$ cat src/rtl/renkon_pkg.sv
// -----------------------------------------------------------------------------
// renkon_pkg
//   Shared constants and types for the renkon core convolution scheduler.
//   DWIDTH : pixel/accumulator data width used by the datapath
//   LWIDTH : width of size, count and coordinate fields
//   FSIZE  : filter edge; the adder tree is FSIZE*FSIZE = 25 inputs wide
//   D_CONV : fixed latency of the convolution adder tree, in cycles
// -----------------------------------------------------------------------------
package renkon_pkg;

    localparam int DWIDTH = 16;
    localparam int LWIDTH = 10;
    localparam int FSIZE  = 5;
    localparam int D_CONV = 4;

    typedef enum logic [1:0] {
        S_IDLE  = 2'd0,
        S_RUN   = 2'd1,
        S_DRAIN = 2'd2,
        S_DONE  = 2'd3
    } state_t;

    // Tag that travels alongside each issued window through the tree latency.
    typedef struct packed {
        logic              first_ch;
        logic              last_ch;
        logic [LWIDTH-1:0] row;
        logic [LWIDTH-1:0] col;
    } dl_tag_t;

endpackage

$ cat src/rtl/renkon_sched_delay.sv
// -----------------------------------------------------------------------------
// renkon_sched_delay
//   Free-running valid/tag shift register that mirrors the adder-tree latency.
//   An entry presented on in_valid/in_tag appears on out_valid/out_tag exactly
//   DEPTH cycles later.
//   clk       : clock, rising edge
//   xrst      : asynchronous reset, active low
//   in_valid  : entry valid at the head of the line
//   in_tag    : WIDTH-bit tag carried with the entry
//   out_valid : valid at the tail (tap DEPTH)
//   out_tag   : tag at the tail
//   any_valid : at least one stage holds a valid entry
// -----------------------------------------------------------------------------
module renkon_sched_delay #(
    parameter int WIDTH = 8,
    parameter int DEPTH = 4
) (
    input  logic             clk,
    input  logic             xrst,
    input  logic             in_valid,
    input  logic [WIDTH-1:0] in_tag,
    output logic             out_valid,
    output logic [WIDTH-1:0] out_tag,
    output logic             any_valid
);

    logic [DEPTH-1:0] valid_q;
    logic [WIDTH-1:0] tag_q [DEPTH];

    always_ff @(posedge clk or negedge xrst) begin
        if (!xrst) begin
            valid_q <= '0;
            // NOTE: the tag stages are reset as well; the line is only a few
            // entries deep, and clean tags keep the coordinate outputs at 0
            // after reset instead of carrying stale values.
            for (int i = 0; i < DEPTH; i++) begin
                tag_q[i] <= '0;
            end
        end else begin
            // NOTE: non-blocking assignments make every stage take the value
            // its predecessor held before this edge, so order of the
            // statements below does not matter.
            valid_q[0] <= in_valid;
            tag_q[0]   <= in_tag;
            for (int i = 1; i < DEPTH; i++) begin
                valid_q[i] <= valid_q[i-1];
                tag_q[i]   <= tag_q[i-1];
            end
        end
    end

    assign out_valid = valid_q[DEPTH-1];
    assign out_tag   = tag_q[DEPTH-1];
    assign any_valid = |valid_q;

endmodule

$ cat src/rtl/renkon_conv_sched.sv
// -----------------------------------------------------------------------------
// renkon_conv_sched
//   Scheduler for the 5x5 convolution adder tree of one renkon core. On req it
//   walks every output position (row outer, col) and every input channel
//   (inner), issuing one window per unstalled cycle. Each issue is tracked
//   through the tree latency to drive the channel accumulator and to flag
//   finished output pixels; ack reports the end of the layer.
//   clk       : clock, rising edge
//   xrst      : asynchronous reset, active low
//   req       : start pulse, sampled only when idle
//   img_size  : input map edge (square), sampled with req
//   n_in      : input channel count, sampled with req
//   stall     : downstream not ready; suppresses issue only
//   busy      : high from accepted req until ack
//   ack       : one-cycle layer-done pulse
//   win_en    : window strobe to buffer/tree
//   win_row   : window top-left row
//   win_col   : window top-left col
//   win_ch    : input channel of the window
//   acc_clear : accumulator load (first channel of a position)
//   acc_en    : accumulator add (tree output valid)
//   out_valid : accumulator holds a finished output pixel
//   out_row   : row of the out_valid pixel
//   out_col   : col of the out_valid pixel
// -----------------------------------------------------------------------------
module renkon_conv_sched
    import renkon_pkg::*;
(
    input  logic              clk,
    input  logic              xrst,
    input  logic              req,
    input  logic [LWIDTH-1:0] img_size,
    input  logic [LWIDTH-1:0] n_in,
    input  logic              stall,
    output logic              busy,
    output logic              ack,
    output logic              win_en,
    output logic [LWIDTH-1:0] win_row,
    output logic [LWIDTH-1:0] win_col,
    output logic [LWIDTH-1:0] win_ch,
    output logic              acc_clear,
    output logic              acc_en,
    output logic              out_valid,
    output logic [LWIDTH-1:0] out_row,
    output logic [LWIDTH-1:0] out_col
);

    localparam logic [LWIDTH-1:0] FSIZE_W = LWIDTH'(FSIZE);
    localparam logic [LWIDTH-1:0] ONE_W   = LWIDTH'(1);

    state_t            state;
    logic [LWIDTH-1:0] pos_last;   // osize - 1
    logic [LWIDTH-1:0] ch_last;    // n_in - 1
    logic [LWIDTH-1:0] row;
    logic [LWIDTH-1:0] col;
    logic [LWIDTH-1:0] ch;
    logic              win_first;
    logic              win_last;

    dl_tag_t           win_tag;
    dl_tag_t           dl_tag;
    logic              dl_valid;
    logic              dl_any;

    assign win_tag = '{first_ch: win_first, last_ch: win_last,
                       row: win_row, col: win_col};

    // Mirrors the adder tree: the registered issue enters here and emerges
    // D_CONV cycles later, when the tree output for that window is valid.
    renkon_sched_delay #(
        .WIDTH ($bits(dl_tag_t)),
        .DEPTH (D_CONV)
    ) u_delay (
        .clk       (clk),
        .xrst      (xrst),
        .in_valid  (win_en),
        .in_tag    (win_tag),
        .out_valid (dl_valid),
        .out_tag   (dl_tag),
        .any_valid (dl_any)
    );

    assign acc_en    = dl_valid;
    assign acc_clear = dl_valid & dl_tag.first_ch;

    always_ff @(posedge clk or negedge xrst) begin
        if (!xrst) begin
            state     <= S_IDLE;
            busy      <= 1'b0;
            ack       <= 1'b0;
            win_en    <= 1'b0;
            win_row   <= '0;
            win_col   <= '0;
            win_ch    <= '0;
            win_first <= 1'b0;
            win_last  <= 1'b0;
            pos_last  <= '0;
            ch_last   <= '0;
            row       <= '0;
            col       <= '0;
            ch        <= '0;
        end else begin
            // Pulse outputs default low; only the states below raise them.
            ack    <= 1'b0;
            win_en <= 1'b0;

            case (state)
                S_IDLE: begin
                    // A req landing in the ack cycle belongs to the layer
                    // that just finished and is dropped.
                    if (req && !ack) begin
                        busy     <= 1'b1;
                        row      <= '0;
                        col      <= '0;
                        ch       <= '0;
                        pos_last <= img_size - FSIZE_W;
                        ch_last  <= n_in - ONE_W;
                        if (img_size < FSIZE_W || n_in == '0) begin
                            state <= S_DONE;
                        end else begin
                            state <= S_RUN;
                        end
                    end
                end

                S_RUN: begin
                    if (!stall) begin
                        win_en    <= 1'b1;
                        win_row   <= row;
                        win_col   <= col;
                        win_ch    <= ch;
                        win_first <= (ch == '0);
                        win_last  <= (ch == ch_last);
                        if (ch == ch_last) begin
                            ch <= '0;
                            if (col == pos_last) begin
                                col <= '0;
                                if (row == pos_last) begin
                                    row   <= '0;
                                    state <= S_DRAIN;
                                end else begin
                                    row <= row + ONE_W;
                                end
                            end else begin
                                col <= col + ONE_W;
                            end
                        end else begin
                            ch <= ch + ONE_W;
                        end
                    end
                end

                S_DRAIN: begin
                    // Once the issue register and the whole delay line are
                    // empty, the last tail entry has been turned into the
                    // out_valid that is on the output this cycle.
                    if (!win_en && !dl_any) begin
                        state <= S_DONE;
                    end
                end

                S_DONE: begin
                    ack   <= 1'b1;
                    busy  <= 1'b0;
                    state <= S_IDLE;
                end

                default: state <= S_IDLE;
            endcase
        end
    end

    // A finished pixel is flagged one cycle after its last channel is added.
    always_ff @(posedge clk or negedge xrst) begin
        if (!xrst) begin
            out_valid <= 1'b0;
            out_row   <= '0;
            out_col   <= '0;
        end else begin
            out_valid <= dl_valid & dl_tag.last_ch;
            if (dl_valid && dl_tag.last_ch) begin
                out_row <= dl_tag.row;
                out_col <= dl_tag.col;
            end
        end
    end

endmodule

$ cat config.mk
export PLATFORM = asap7
export DESIGN_NAME = renkon_conv_sched
export DESIGN_NICKNAME = d
export VERILOG_FILES = /design/src/rtl/renkon_pkg.sv /design/src/rtl/renkon_sched_delay.sv /design/src/rtl/renkon_conv_sched.sv
export SDC_FILE = /design/constraint.sdc
export NUM_CORES = 1
export LEC_CHECK = 0
export BUFFER_PORTS_ARGS = -buffer_cell BUFx4_ASAP7_75t_R
export CAP_MARGIN = 10
export CORE_MARGIN = 1
export CORE_UTILIZATION = 55
export CORNER = BC
export CTS_CLUSTER_DIAMETER = 40
export DETAILED_ROUTE_END_ITERATION = 10
export PLACE_DENSITY = 0.81
export SLEW_MARGIN = 20
export SYNTH_ARGS = -nofsm -noshare
export SYNTH_HDL_FRONTEND = slang
export SYNTH_SLANG_ARGS = --single-unit
export TNS_END_PERCENT = 10
$ cat constraint.sdc
# times in ps, capacitances in fF
create_clock -name clk -period 307 [get_ports clk]
set_clock_uncertainty 5 [all_clocks]
set_input_delay 30.7 -clock clk [delete_from_list [all_inputs] [get_ports clk]]
set_output_delay 30.7 -clock clk [all_outputs]
set_load 3 [all_outputs]
Word level (Yosys, flattened, before mapping)
Cells that the tools add are included.
- bits in registers: 200
- latch bits: 0
- bits in writable memories: 0
- ROM bits: 0
- input bits: 24
- output and inout port bits: 56
- word-level logic and storage cells: 89
- memories: 0
- add/sub/neg operators: 5
- multiply operators: 0
- divide/modulo/power cells: 0
- order comparisons: 1
- equal/unequal tests: 12
- shifts and indexed selects: 0
- mux-type cells: 26
- bitwise logic cells: 3
- reductions and logical operators: 20
- operators with widths (kind ; number):
    two-way mux 10 bit ; 10
    case mux 10 bit (2 select lines) ; 3
    adder 10 x 1 -> 10 bit, second input constant ; 3
    == test 10 bit ; 3
    zero test 10 bit ; 2
    two-way mux 2 bit ; 7
    inequality test 2 bit, second input constant ; 6
    < comparator 10 x 3 -> 1 bit, second input constant ; 1
    subtractor 10 x 1 -> 10 bit, second input constant ; 1
    subtractor 10 x 3 -> 10 bit, second input constant ; 1
    case mux 2 bit (4 select lines) ; 1
    AND reduction 2 bit ; 3
    AND reduction 6 bit ; 1
    AND reduction 5 bit ; 1
    == test 2 bit, second input constant ; 2
    two-way mux 1 bit ; 4
    AND reduction 4 bit ; 1
    nonzero test 2 bit ; 2
    OR reduction 4 bit ; 1
    logical AND 1 bit ; 3
    zero test 1 bit ; 3
    AND reduction 3 bit ; 1
    bitwise AND 1 bit ; 2
    == test 2 x 1 -> 1 bit, second input constant ; 1
    4 further kinds ; 4

Depth between registers and ports, before layout
Gate-level depths: netlist (run 1).
- depth in word-level cells: 6
- depth in mapped cells: 9
- gate-level depth less buffers: 6

Modules after synthesis
Synthesis (run 1) repeated with hierarchy kept, for this count alone.
- cells, all modules: 785
- area total of the unflattened synthesis: 125.927 um^2
- modules (own cells, without submodules) (module ; times used ; cells each ; area each (um^2) ; sequential area each (um^2)):
    renkon_conv_sched ; 1 ; 576 ; 85.220 ; 40.941
    renkon_sched_delay ; 1 ; 209 ; 40.707 ; 34.875

Least setup slack after synthesis (run 1)
Ideal clock, no wire load.
- kind: register -> register
- from: register ch[6]
- to: register col[7]
- library setup time: 15.1 ps
- data arrival time: 219.4 ps
- required time: 286.9 ps
- path slack: 67.5 ps
- stages on the path, launching flop included: 8
- path buffers: 1
- clock period less this slack: 239.5 ps
- cell sequence: DFFASRHQNx1 -> XOR2x2 -> OR4x1 -> OR4x2 -> OR5x1 -> BUFx6f -> OA21x2 -> AOI21x1
- longest elaborated chain between the ends: 3
- RTL lines (what ; line ; RTL):
    start: declaration ; renkon_conv_sched.sv:56 ; logic [LWIDTH-1:0] ch;
    start signal: assignment ; renkon_conv_sched.sv:148 ; ch <= ch + ONE_W;
    == test 10 bit ; renkon_conv_sched.sv:134 ; if (ch == ch_last) begin
    inequality test 2 bit (no line) ; n/a ;
    AND reduction 4 bit (no line) ; n/a ;
    end signal: assignment ; renkon_conv_sched.sv:145 ; col <= col + ONE_W;
    end: declaration ; renkon_conv_sched.sv:55 ; logic [LWIDTH-1:0] col;
No other way between the ends.
A chain may end at the register's enable or synchronous reset.

Final worst setup path (run 1)
- from: register ch[4]
- to: register col[7]
The elaborated chain is that of the path after synthesis.

==> results of run 1 <==
[sequential cells by signal (all words and copies together), names as in the netlist, 10 cells and up]
register         flops
out_col             10
out_row             10
u_delay.out_tag     22
pos_last            10
col                 10
ch                  10
win_ch              10
ch_last             10
win_col             10
u_delay.tag_q       66
win_row             10
row                 10
[placed cells by master, fill, tap and decap left out, types with 21 or more instances in the layout]
| cell | n |
|---|---|
| NAND2x1 | 74 |
| BUFx2 | 29 |
| TIEHIx1 | 200 |
| INVx1 | 147 |
| XOR2x2 | 24 |
| BUFx4 | 80 |
| AO21x1 | 26 |
| DFFASRHQNx1 | 200 |
| OA21x2 | 66 |
| OAI21x1 | 21 |
[worst max-delay path: stages (launching register included)]
cell,delay (ps)
DFFASRHQNx1,62
XOR2x2,30
OR4x1,23
OR4x2,38
OR5x1,59
OA21x2,29
AOI21x1,9
[cell families after synthesis]
kind of cell	count (synthesis)
flops	200
xor+xnor	38
buf+inv	186
simple gates	168
other cells	1
compound gates	143
[Yosys cell counts, drive strengths merged]
library cell | instances | area [um2]
AND2 | 9 | 0.787
AND3 | 20 | 1.75
AND4 | 8 | 0.816
AND5 | 1 | 0.117
AO21 | 26 | 2.27
AO221 | 2 | 0.292
AOI21 | 20 | 2.33
AOI211 | 2 | 0.350
AOI22 | 1 | 0.146
BUF | 37 | 3.12
DFFASRHQN | 200 | 75.8
INV | 149 | 6.53
NAND2 | 74 | 6.47
NOR2 | 12 | 1.05
NOR3 | 1 | 0.160
OA21 | 66 | 6.74
OA211 | 3 | 0.350
OA31 | 2 | 0.437
OAI21 | 21 | 2.45
OR2 | 7 | 0.612
OR3 | 17 | 1.49
OR4 | 16 | 1.65
OR5 | 3 | 0.350
TIEHI | 1 | 0.0437
XNOR2 | 13 | 2.08
XOR2 | 25 | 4.02
[metal layers]
metal | vias up | GRT usage | share of wire
M3 | 327 | 0.179 | 0.56
M2 | 3904 | 0.168 | 0.34
M6 | 0 | 0 | 0
M5 | 2 | 0.0159 | 0.019
M4 | 48 | 0.0288 | 0.088
M1 | 2691 | - | -
M7 | - | 0 | 0
[power by group]
| part | switching, mW | internal, mW |
|---|---|---|
| logic | 0.270 | 0.341 |
| registers | 0.130 | 1.05 |
| clock network | 0.414 | 0.368 |
| total | 0.815 | 1.76 |
[path summary, 6_finish.rpt]
check / start / endpoint
max: ch[4] / col[7]
min: xrst / u_delay.out_tag[0]
max reg2reg: ch[4] / col[7]
min reg2reg: u_delay.tag_q[70] / u_delay.tag_q[48]
max in group asynchronous: xrst / win_row[0]
min in group clk: n_in[8] / ch_last[8]
[final cells by class]
cell class / count / area share
clock buffers: 18 / 0.0236
flip-flops and latches: 200 / 0.506
repair buffers: 123 / 0.0782
tie cells: 200 / 0.0583
inverters: 149 / 0.0437
well taps: 108 / 0.0210
multi-input cells: 349 / 0.245
clock inverters: 14 / 0.0247
[stage by stage]
| stage | cell area [um2] | hold slack [ps] |
|---|---|---|
| 4_1_cts | 150 | 1.09 |
| 3_5_place_dp | 141 | 26.1 |
| 5_1_grt | 150 | 0.560 |
| 3_3_place_gp | 141 | 25.9 |
| 2_1_floorplan | 131 | 8.80 |
| 6_report | 150 | 0.332 |
==> results.sh, run 1 <==
export IMPL_status="finished, final reports clean"
export IMPL_m2Wirelength_um=611
export IMPL_syn_avg_cell_area_um2=0.166
export IMPL_wl_m3_um=1020
export IMPL_reg2reg_slack_ps=31
export IMPL_ys_seq_area_frac=0.620
export IMPL_core_region_area_um2=217
export IMPL_synth_compound_area_frac=0.126
export IMPL_post_drt_wl_per_cell_um=1.57
export IMPL_max_clock_path_buffers=2
export IMPL_stdcell_count=1161
export IMPL_fillers=971
export IMPL_die_y_um=16.9
export IMPL_insertion_delay_ps=64
export IMPL_synthAdderAreaFrac=0
export IMPL_multiInputGateArea_um2=36.7
export IMPL_cts_htree_levels=4
export IMPL_gr_total_overflow=0
export IMPL_setup_slack_ps=30.7
export IMPL_ir_drop_v=0.00650
export IMPL_io_pins=80
export IMPL_drtIter0Drc=211
export IMPL_slew_violations=0
export IMPL_drive_gt1_frac=0.268
export IMPL_path_max_fanout=8
export IMPL_cts_clk_slew_worst_paths_ps=15
export IMPL_grt_pass1_vias=6617
export IMPL_nNetsFinal=1064
export IMPL_period_minus_slack_ps=276
export IMPL_tritoncts="built"
export IMPL_start_util=0.565
export IMPL_criticalPathCategory="reg2reg"
export IMPL_numCtsBuffers=17
export IMPL_place_ws_ps=39.3
export IMPL_setup_viol=0
export IMPL_area_growth_pct=22.7
export IMPL_reg2reg_depth=6
export IMPL_setup_tns_ps=0
export IMPL_vias_per_cell=6.01
export IMPL_post_cts_repair_setup_buffers=0
export IMPL_hold_buffers=29
export IMPL_hold_viol=0
export IMPL_syn_area_um2=122
export IMPL_wl_m4_um=160
export IMPL_ant_nets=0
export IMPL_ys_warn_count=1
export IMPL_synthSimpleGateAreaFrac=0.125
export IMPL_grt_max_degree=54
export IMPL_finish_utilization=0.693
export IMPL_p_per_area_nw_per_um2=17100
export IMPL_cp_end_kind="flip-flop"
export IMPL_cp_start_kind="flip-flop"
export IMPL_diodes=0
export IMPL_relSlewSlack=0.401
export IMPL_synth_cells=736
export IMPL_max_slew_worst_pin_slew_ps=192
export IMPL_routed_wl_um=1820
export IMPL_synth_seq_cells=200
export IMPL_cts_sinks=200
export IMPL_crit_required_ps=349
export IMPL_cts_resized_gates=0
export IMPL_total_power_mw=2.57
export IMPL_yosys_area_share_xor_xnor=0.0500
export IMPL_arrival_ps=319
export IMPL_grt_usage=0.0803
export IMPL_cap_violations=0
export IMPL_drc=0
export IMPL_rows=54
export IMPL_ys_types=31
export IMPL_vias=6972
export IMPL_seqCellArea_um2=75.8
export IMPL_die_w_um=16.9
export IMPL_min_path_type="in2async"
export IMPL_drtPass1Iterations=4
export IMPL_gp_congestion=0.536
export IMPL_rsz0062_at_grt="no"
export IMPL_portBuffers=79
export IMPL_synth_comb_area_leader="compound AO/OA/AOI/OAI gates"
export IMPL_grt_pass1_wl_um=3000
export IMPL_placedCellCount=1100
export IMPL_fin_crit_sh=0.900
export IMPL_leakage_nw=69.4
export IMPL_fmax_ghz=3.62
export IMPL_dieArea_um2=286
export IMPL_dp_hpwl_um=1320
export IMPL_clockRootBuffer="BUFx4"
(Power assumes the default switching activity.)
==> run 2, diff against run 1 <==
--- a/config.mk
+++ b/config.mk
@@ -5,14 +5,14 @@
 export SDC_FILE = /design/constraint.sdc
 export NUM_CORES = 1
 export LEC_CHECK = 0
-export BUFFER_PORTS_ARGS = -buffer_cell BUFx4_ASAP7_75t_R
 export CAP_MARGIN = 10
 export CORE_MARGIN = 1
 export CORE_UTILIZATION = 55
 export CORNER = BC
 export CTS_CLUSTER_DIAMETER = 40
 export DETAILED_ROUTE_END_ITERATION = 10
-export PLACE_DENSITY = 0.81
+export DONT_BUFFER_PORTS = 1
+export PLACE_DENSITY = 0.78
 export SLEW_MARGIN = 20
 export SYNTH_ARGS = -nofsm -noshare
 export SYNTH_HDL_FRONTEND = slang
==> results.sh, run 2 (synthesis results as in run 1) <==
export IMPL_status="finished, final reports clean"
export IMPL_place_ws_ps=39.8
export IMPL_diodes=0
export IMPL_post_cts_repair_setup_buffers=0
export IMPL_cp_top_family="compound AO/OA/AOI/OAI gates"
export IMPL_drtPass1Iterations=4
export IMPL_portBuffers=0
export IMPL_area_growth_pct=19.0
export IMPL_dp_hpwl_um=1240
export IMPL_drc=0
export IMPL_setup_tns_ps=0
export IMPL_crit_path_max_incr_delay_ps=57
export IMPL_stdcell_count=1117
export IMPL_fmax_ghz=3.65
export IMPL_start_util=0.565
export IMPL_max_clock_path_buffers=2
export IMPL_most_common_layout_cells="200 x DFFASRHQNx1, 200 x TIEHIx1, 147 x INVx1, 74 x NAND2x1, 66 x OA21x2"
export IMPL_nNetsFinal=1020
export IMPL_path_max_fanout=11
export IMPL_cp_end_kind="flip-flop"
export IMPL_ir_drop_v=0.00567
export IMPL_crit_required_ps=351
export IMPL_vias=6805
export IMPL_vias_per_cell=6.09
export IMPL_gp_congestion=0.540
export IMPL_slew_violations=0
export IMPL_relSlewSlack=0.380
export IMPL_rows=54
export IMPL_io_pins=80
export IMPL_numCtsBuffers=17
export IMPL_clockRootBuffer="BUFx4"
export IMPL_post_drt_wl_per_cell_um=1.59
export IMPL_cts_clk_slew_worst_paths_ps=16
export IMPL_cts_htree_levels=4
export IMPL_p_per_area_nw_per_um2=17400
export IMPL_setup_viol=0
export IMPL_dieArea_um2=286
export IMPL_placedCellCount=1018
export IMPL_cap_violations=0
export IMPL_crit_buf_inv=0
export IMPL_top_register="u_delay.tag_q"
export IMPL_crit_slowest_cell="DFFASRHQNx1"
export IMPL_ant_nets=0
export IMPL_cts_sinks=200
export IMPL_routed_wl_um=1770
export IMPL_period_minus_slack_ps=274
export IMPL_grt_pass1_vias=6264
export IMPL_total_power_mw=2.53
export IMPL_setup_slack_ps=32.8
export IMPL_drtIter0Drc=180
export IMPL_grt_usage=0.0782
export IMPL_criticalPathCategory="reg2reg"
export IMPL_gr_total_overflow=0
export IMPL_grt_max_degree=196
export IMPL_cp_cell_sequence="XOR2x2, OR4x1, OA31x2, AOI211x1, AND2x2, AO21x1"
export IMPL_hold_viol=0
export IMPL_arrival_ps=319
export IMPL_die_w_um=16.9
export IMPL_die_y_um=16.9
export IMPL_hold_buffers=63
export IMPL_rsz0062_at_grt="no"
export IMPL_cp_start_kind="flip-flop"
export IMPL_max_slew_worst_pin_slew_ps=198
export IMPL_grt_pass1_wl_um=2900
export IMPL_drive_gt1_frac=0.236
export IMPL_fin_crit_sh=0.893
export IMPL_leakage_nw=65.7
export IMPL_largest_reg_flops=66
export IMPL_min_path_type="in2reg"
export IMPL_insertion_delay_ps=66
export IMPL_core_region_area_um2=217
export IMPL_tritoncts="built"
run 2: layout make-up:
| type | count | area (um2) |
|---|---|---|
| fillers | 1004 | 71.0 |
| clock buffers | 18 | 3.60 |
| clock inverters | 14 | 4.32 |
| flip-flops and latches | 200 | 75.8 |
| repair buffers | 79 | 6.59 |
| inverters | 149 | 6.55 |
| tie cells | 200 | 8.75 |
| multi-input cells | 349 | 36.7 |
| well taps | 108 | 3.15 |
run 2: per-layer routing:
layer | global-route usage | routed length, um
M7 | 0 | 0
M6 | 0 | 0
M5 | 0.0181 | 39
M4 | 0.0273 | 161
M3 | 0.173 | 965
M2 | 0.164 | 606
run 2: power by group:
part / total [mW] / leakage, nW / internal [mW] / switching [mW]
combinational: 0.530 / 36.7 / 0.266 / 0.264
clock: 0.825 / 5.23 / 0.385 / 0.440
sequential: 1.17 / 23.8 / 1.05 / 0.123
total: 2.53 / 65.7 / 1.70 / 0.827
run 2: worst paths after layout:
| kind | endpoint | slack [ps] | startpoint | cells past startpoint |
|---|---|---|---|---|
| worst min-delay path | pos_last[6] | 1 | img_size[6] | 4 |
| min in group asynchronous | ch_last[5] | 6 | xrst | 5 |
| worst max-delay path | row[8] | 33 | col[8] | 6 |
| worst max register to register | row[8] | 33 | col[8] | 6 |
| worst min register to register | u_delay.tag_q[62] | 21 | u_delay.tag_q[84] | 1 |
| max in group asynchronous | u_delay.out_tag[18] | 130 | xrst | 7 |
run 2: worst reg2reg max path: stages (launching register included):
cell and delay [ps]:
DFFASRHQNx1 57, XOR2x2 28, OR4x1 31, OA31x2 31, AOI211x1 50, AND2x2 37, AO21x1 17
run 2: through the flow:
stage	hold slack, ps	utilization	area, um2
2_1_floorplan	8.80	-	131
3_3_place_gp	18.5	0.610	132
3_5_place_dp	16.7	0.610	132
4_1_cts	0.714	0.668	145
5_1_grt	0.733	0.672	145
6_report	1.41	0.672	145
==> run 3, diff against run 2 <==
--- a/config.mk
+++ b/config.mk
@@ -7,12 +7,13 @@
 export LEC_CHECK = 0
 export CAP_MARGIN = 10
 export CORE_MARGIN = 1
-export CORE_UTILIZATION = 55
+export CORE_UTILIZATION = 40
 export CORNER = BC
 export CTS_CLUSTER_DIAMETER = 40
 export DETAILED_ROUTE_END_ITERATION = 10
 export DONT_BUFFER_PORTS = 1
-export PLACE_DENSITY = 0.78
+export PLACE_DENSITY = 0.62
+export REMOVE_ABC_BUFFERS = 1
 export SLEW_MARGIN = 20
 export SYNTH_ARGS = -nofsm -noshare
 export SYNTH_HDL_FRONTEND = slang
==> results.sh, run 3 (synthesis results as in run 1) <==
export IMPL_status="finished, final reports clean"
export IMPL_fillers=1515
export IMPL_finish_utilization=0.484
export IMPL_area_growth_pct=19.3
export IMPL_r2r_start="ch[6]"
export IMPL_fmax_ghz=3.71
export IMPL_nNetsFinal=1024
export IMPL_dieArea_um2=380
export IMPL_relSlewSlack=0.456
export IMPL_most_common_layout_cells="200 x DFFASRHQNx1, 200 x TIEHIx1, 147 x INVx1, 74 x NAND2x1, 68 x BUFx2"
export IMPL_cts_sinks=200
export IMPL_clockRootBuffer="BUFx4"
export IMPL_ant_nets=0
export IMPL_post_cts_repair_setup_buffers=0
export IMPL_diodes=0
export IMPL_hold_buffers=65
export IMPL_timing_rr_end="col[7]"
export IMPL_hold_viol=0
export IMPL_post_drt_wl_per_cell_um=1.55
export IMPL_drtPass1Iterations=3
export IMPL_vias=6700
export IMPL_insertion_delay_ps=66
export IMPL_rsz0062_at_grt="no"
export IMPL_gp_congestion=0.551
export IMPL_place_ws_ps=43.3
export IMPL_leakage_nw=65.9
export IMPL_p_per_area_nw_per_um2=17200
export IMPL_drive_gt1_frac=0.239
export IMPL_setup_slack_ps=37.7
export IMPL_die_y_um=19.5
export IMPL_crit_slowest_cell="DFFASRHQNx1"
export IMPL_grt_usage=0.0592
export IMPL_cp_end_kind="flip-flop"
export IMPL_crit_path_max_incr_delay_ps=59
export IMPL_ir_drop_v=0.00562
export IMPL_routed_wl_um=1770
export IMPL_io_pins=80
export IMPL_portBuffers=0
export IMPL_vias_per_cell=5.87
export IMPL_max_slew_worst_pin_slew_ps=174
export IMPL_core_region_area_um2=301
export IMPL_reg2reg_depth=6
export IMPL_reg2reg_slack_ps=38
export IMPL_period_minus_slack_ps=269
export IMPL_cp_start_kind="flip-flop"
export IMPL_seqCellArea_um2=75.8
export IMPL_tritoncts="built"
export IMPL_fin_crit_sh=0.877
export IMPL_numCtsBuffers=17
export IMPL_arrival_ps=312
export IMPL_largest_reg_flops=66
export IMPL_grt_max_degree=201
export IMPL_drtIter0Drc=204
export IMPL_grt_pass1_vias=6019
export IMPL_min_to="pos_last[3]"
export IMPL_path_max_fanout=8
export IMPL_rows=64
export IMPL_crit_required_ps=350
export IMPL_dp_hpwl_um=1220
export IMPL_setup_viol=0
export IMPL_cts_htree_levels=4
export IMPL_die_w_um=19.5
export IMPL_criticalPathCategory="reg2reg"
export IMPL_multiInputGateArea_um2=36.7
export IMPL_min_path_type="in2reg"
export IMPL_hold_depth=4
export IMPL_top_register="u_delay.tag_q"
export IMPL_cts_clk_slew_worst_paths_ps=16
export IMPL_total_power_mw=2.50
export IMPL_drc=0
export IMPL_max_clock_path_buffers=2
export IMPL_grt_pass1_wl_um=2940
export IMPL_gr_total_overflow=0
export IMPL_cap_violations=0
export IMPL_min_from="img_size[3]"
export IMPL_slew_violations=0
export IMPL_cp_cell_sequence="XOR2x2, OR4x1, OR4x2, OR5x1, OA21x2, AOI21x1"
export IMPL_start_util=0.406
==> run 3: final cells by class <==
class                           count  area share
Clock inverter                     14      0.0267
Sequential cell                   200       0.520
Tie cell                          200      0.0600
Clock buffer                       18      0.0243
Multi-Input combinational cell    349       0.252
Timing Repair Buffer               83      0.0472
Inverter                          149      0.0449
Tap cell                          128      0.0256
==> run 3: routing by layer <==
layer,vias up,global-route usage,wire [um]
M5,0,0.0163,45
M7,-,0,0
M3,245,0.115,864
M4,48,0.0245,139
M2,3796,0.136,718
M6,0,0,0
M1,2611,-,-
==> run 3: worst max-delay path: cells and delay by family (launching register included) <==
family	cells	cell delay, ps
simple gates	3	121
flops	1	59
compound gates	2	38
xor+xnor	1	28
==> run 3: worst max path at each step <==
stage               startpoint         to  cells after the start  slack (ps)
floorplan             state[1]  win_first                      5         -26
global placement         ch[7]     col[7]                      6          44
detailed placement       ch[7]     col[7]                      6          43
CTS                      ch[6]     col[7]                      6          38
global route             ch[3]     col[7]                      6          32
finish                   ch[6]     col[7]                      6          38
==> run 3: stage by stage <==
step	hold slack (ps)	setup TNS [ps]	instance area (um2)	std cells
final	2.89	0	146	1141
after detailed placement	16.8	0	133	1038
after CTS	0.518	0	145	1135
after global routing	0.150	0	146	1141
after floorplan	8.80	-304	128	898
after global placement	16.7	0	133	1038
==> run 3: where the power goes <==
group	leakage, nW	internal (mW)	switching [mW]	total (mW)
sequential	23.8	1.05	0.129	1.18
clock	5.05	0.375	0.435	0.810
combinational	37.1	0.265	0.251	0.516
total	65.9	1.69	0.815	2.50
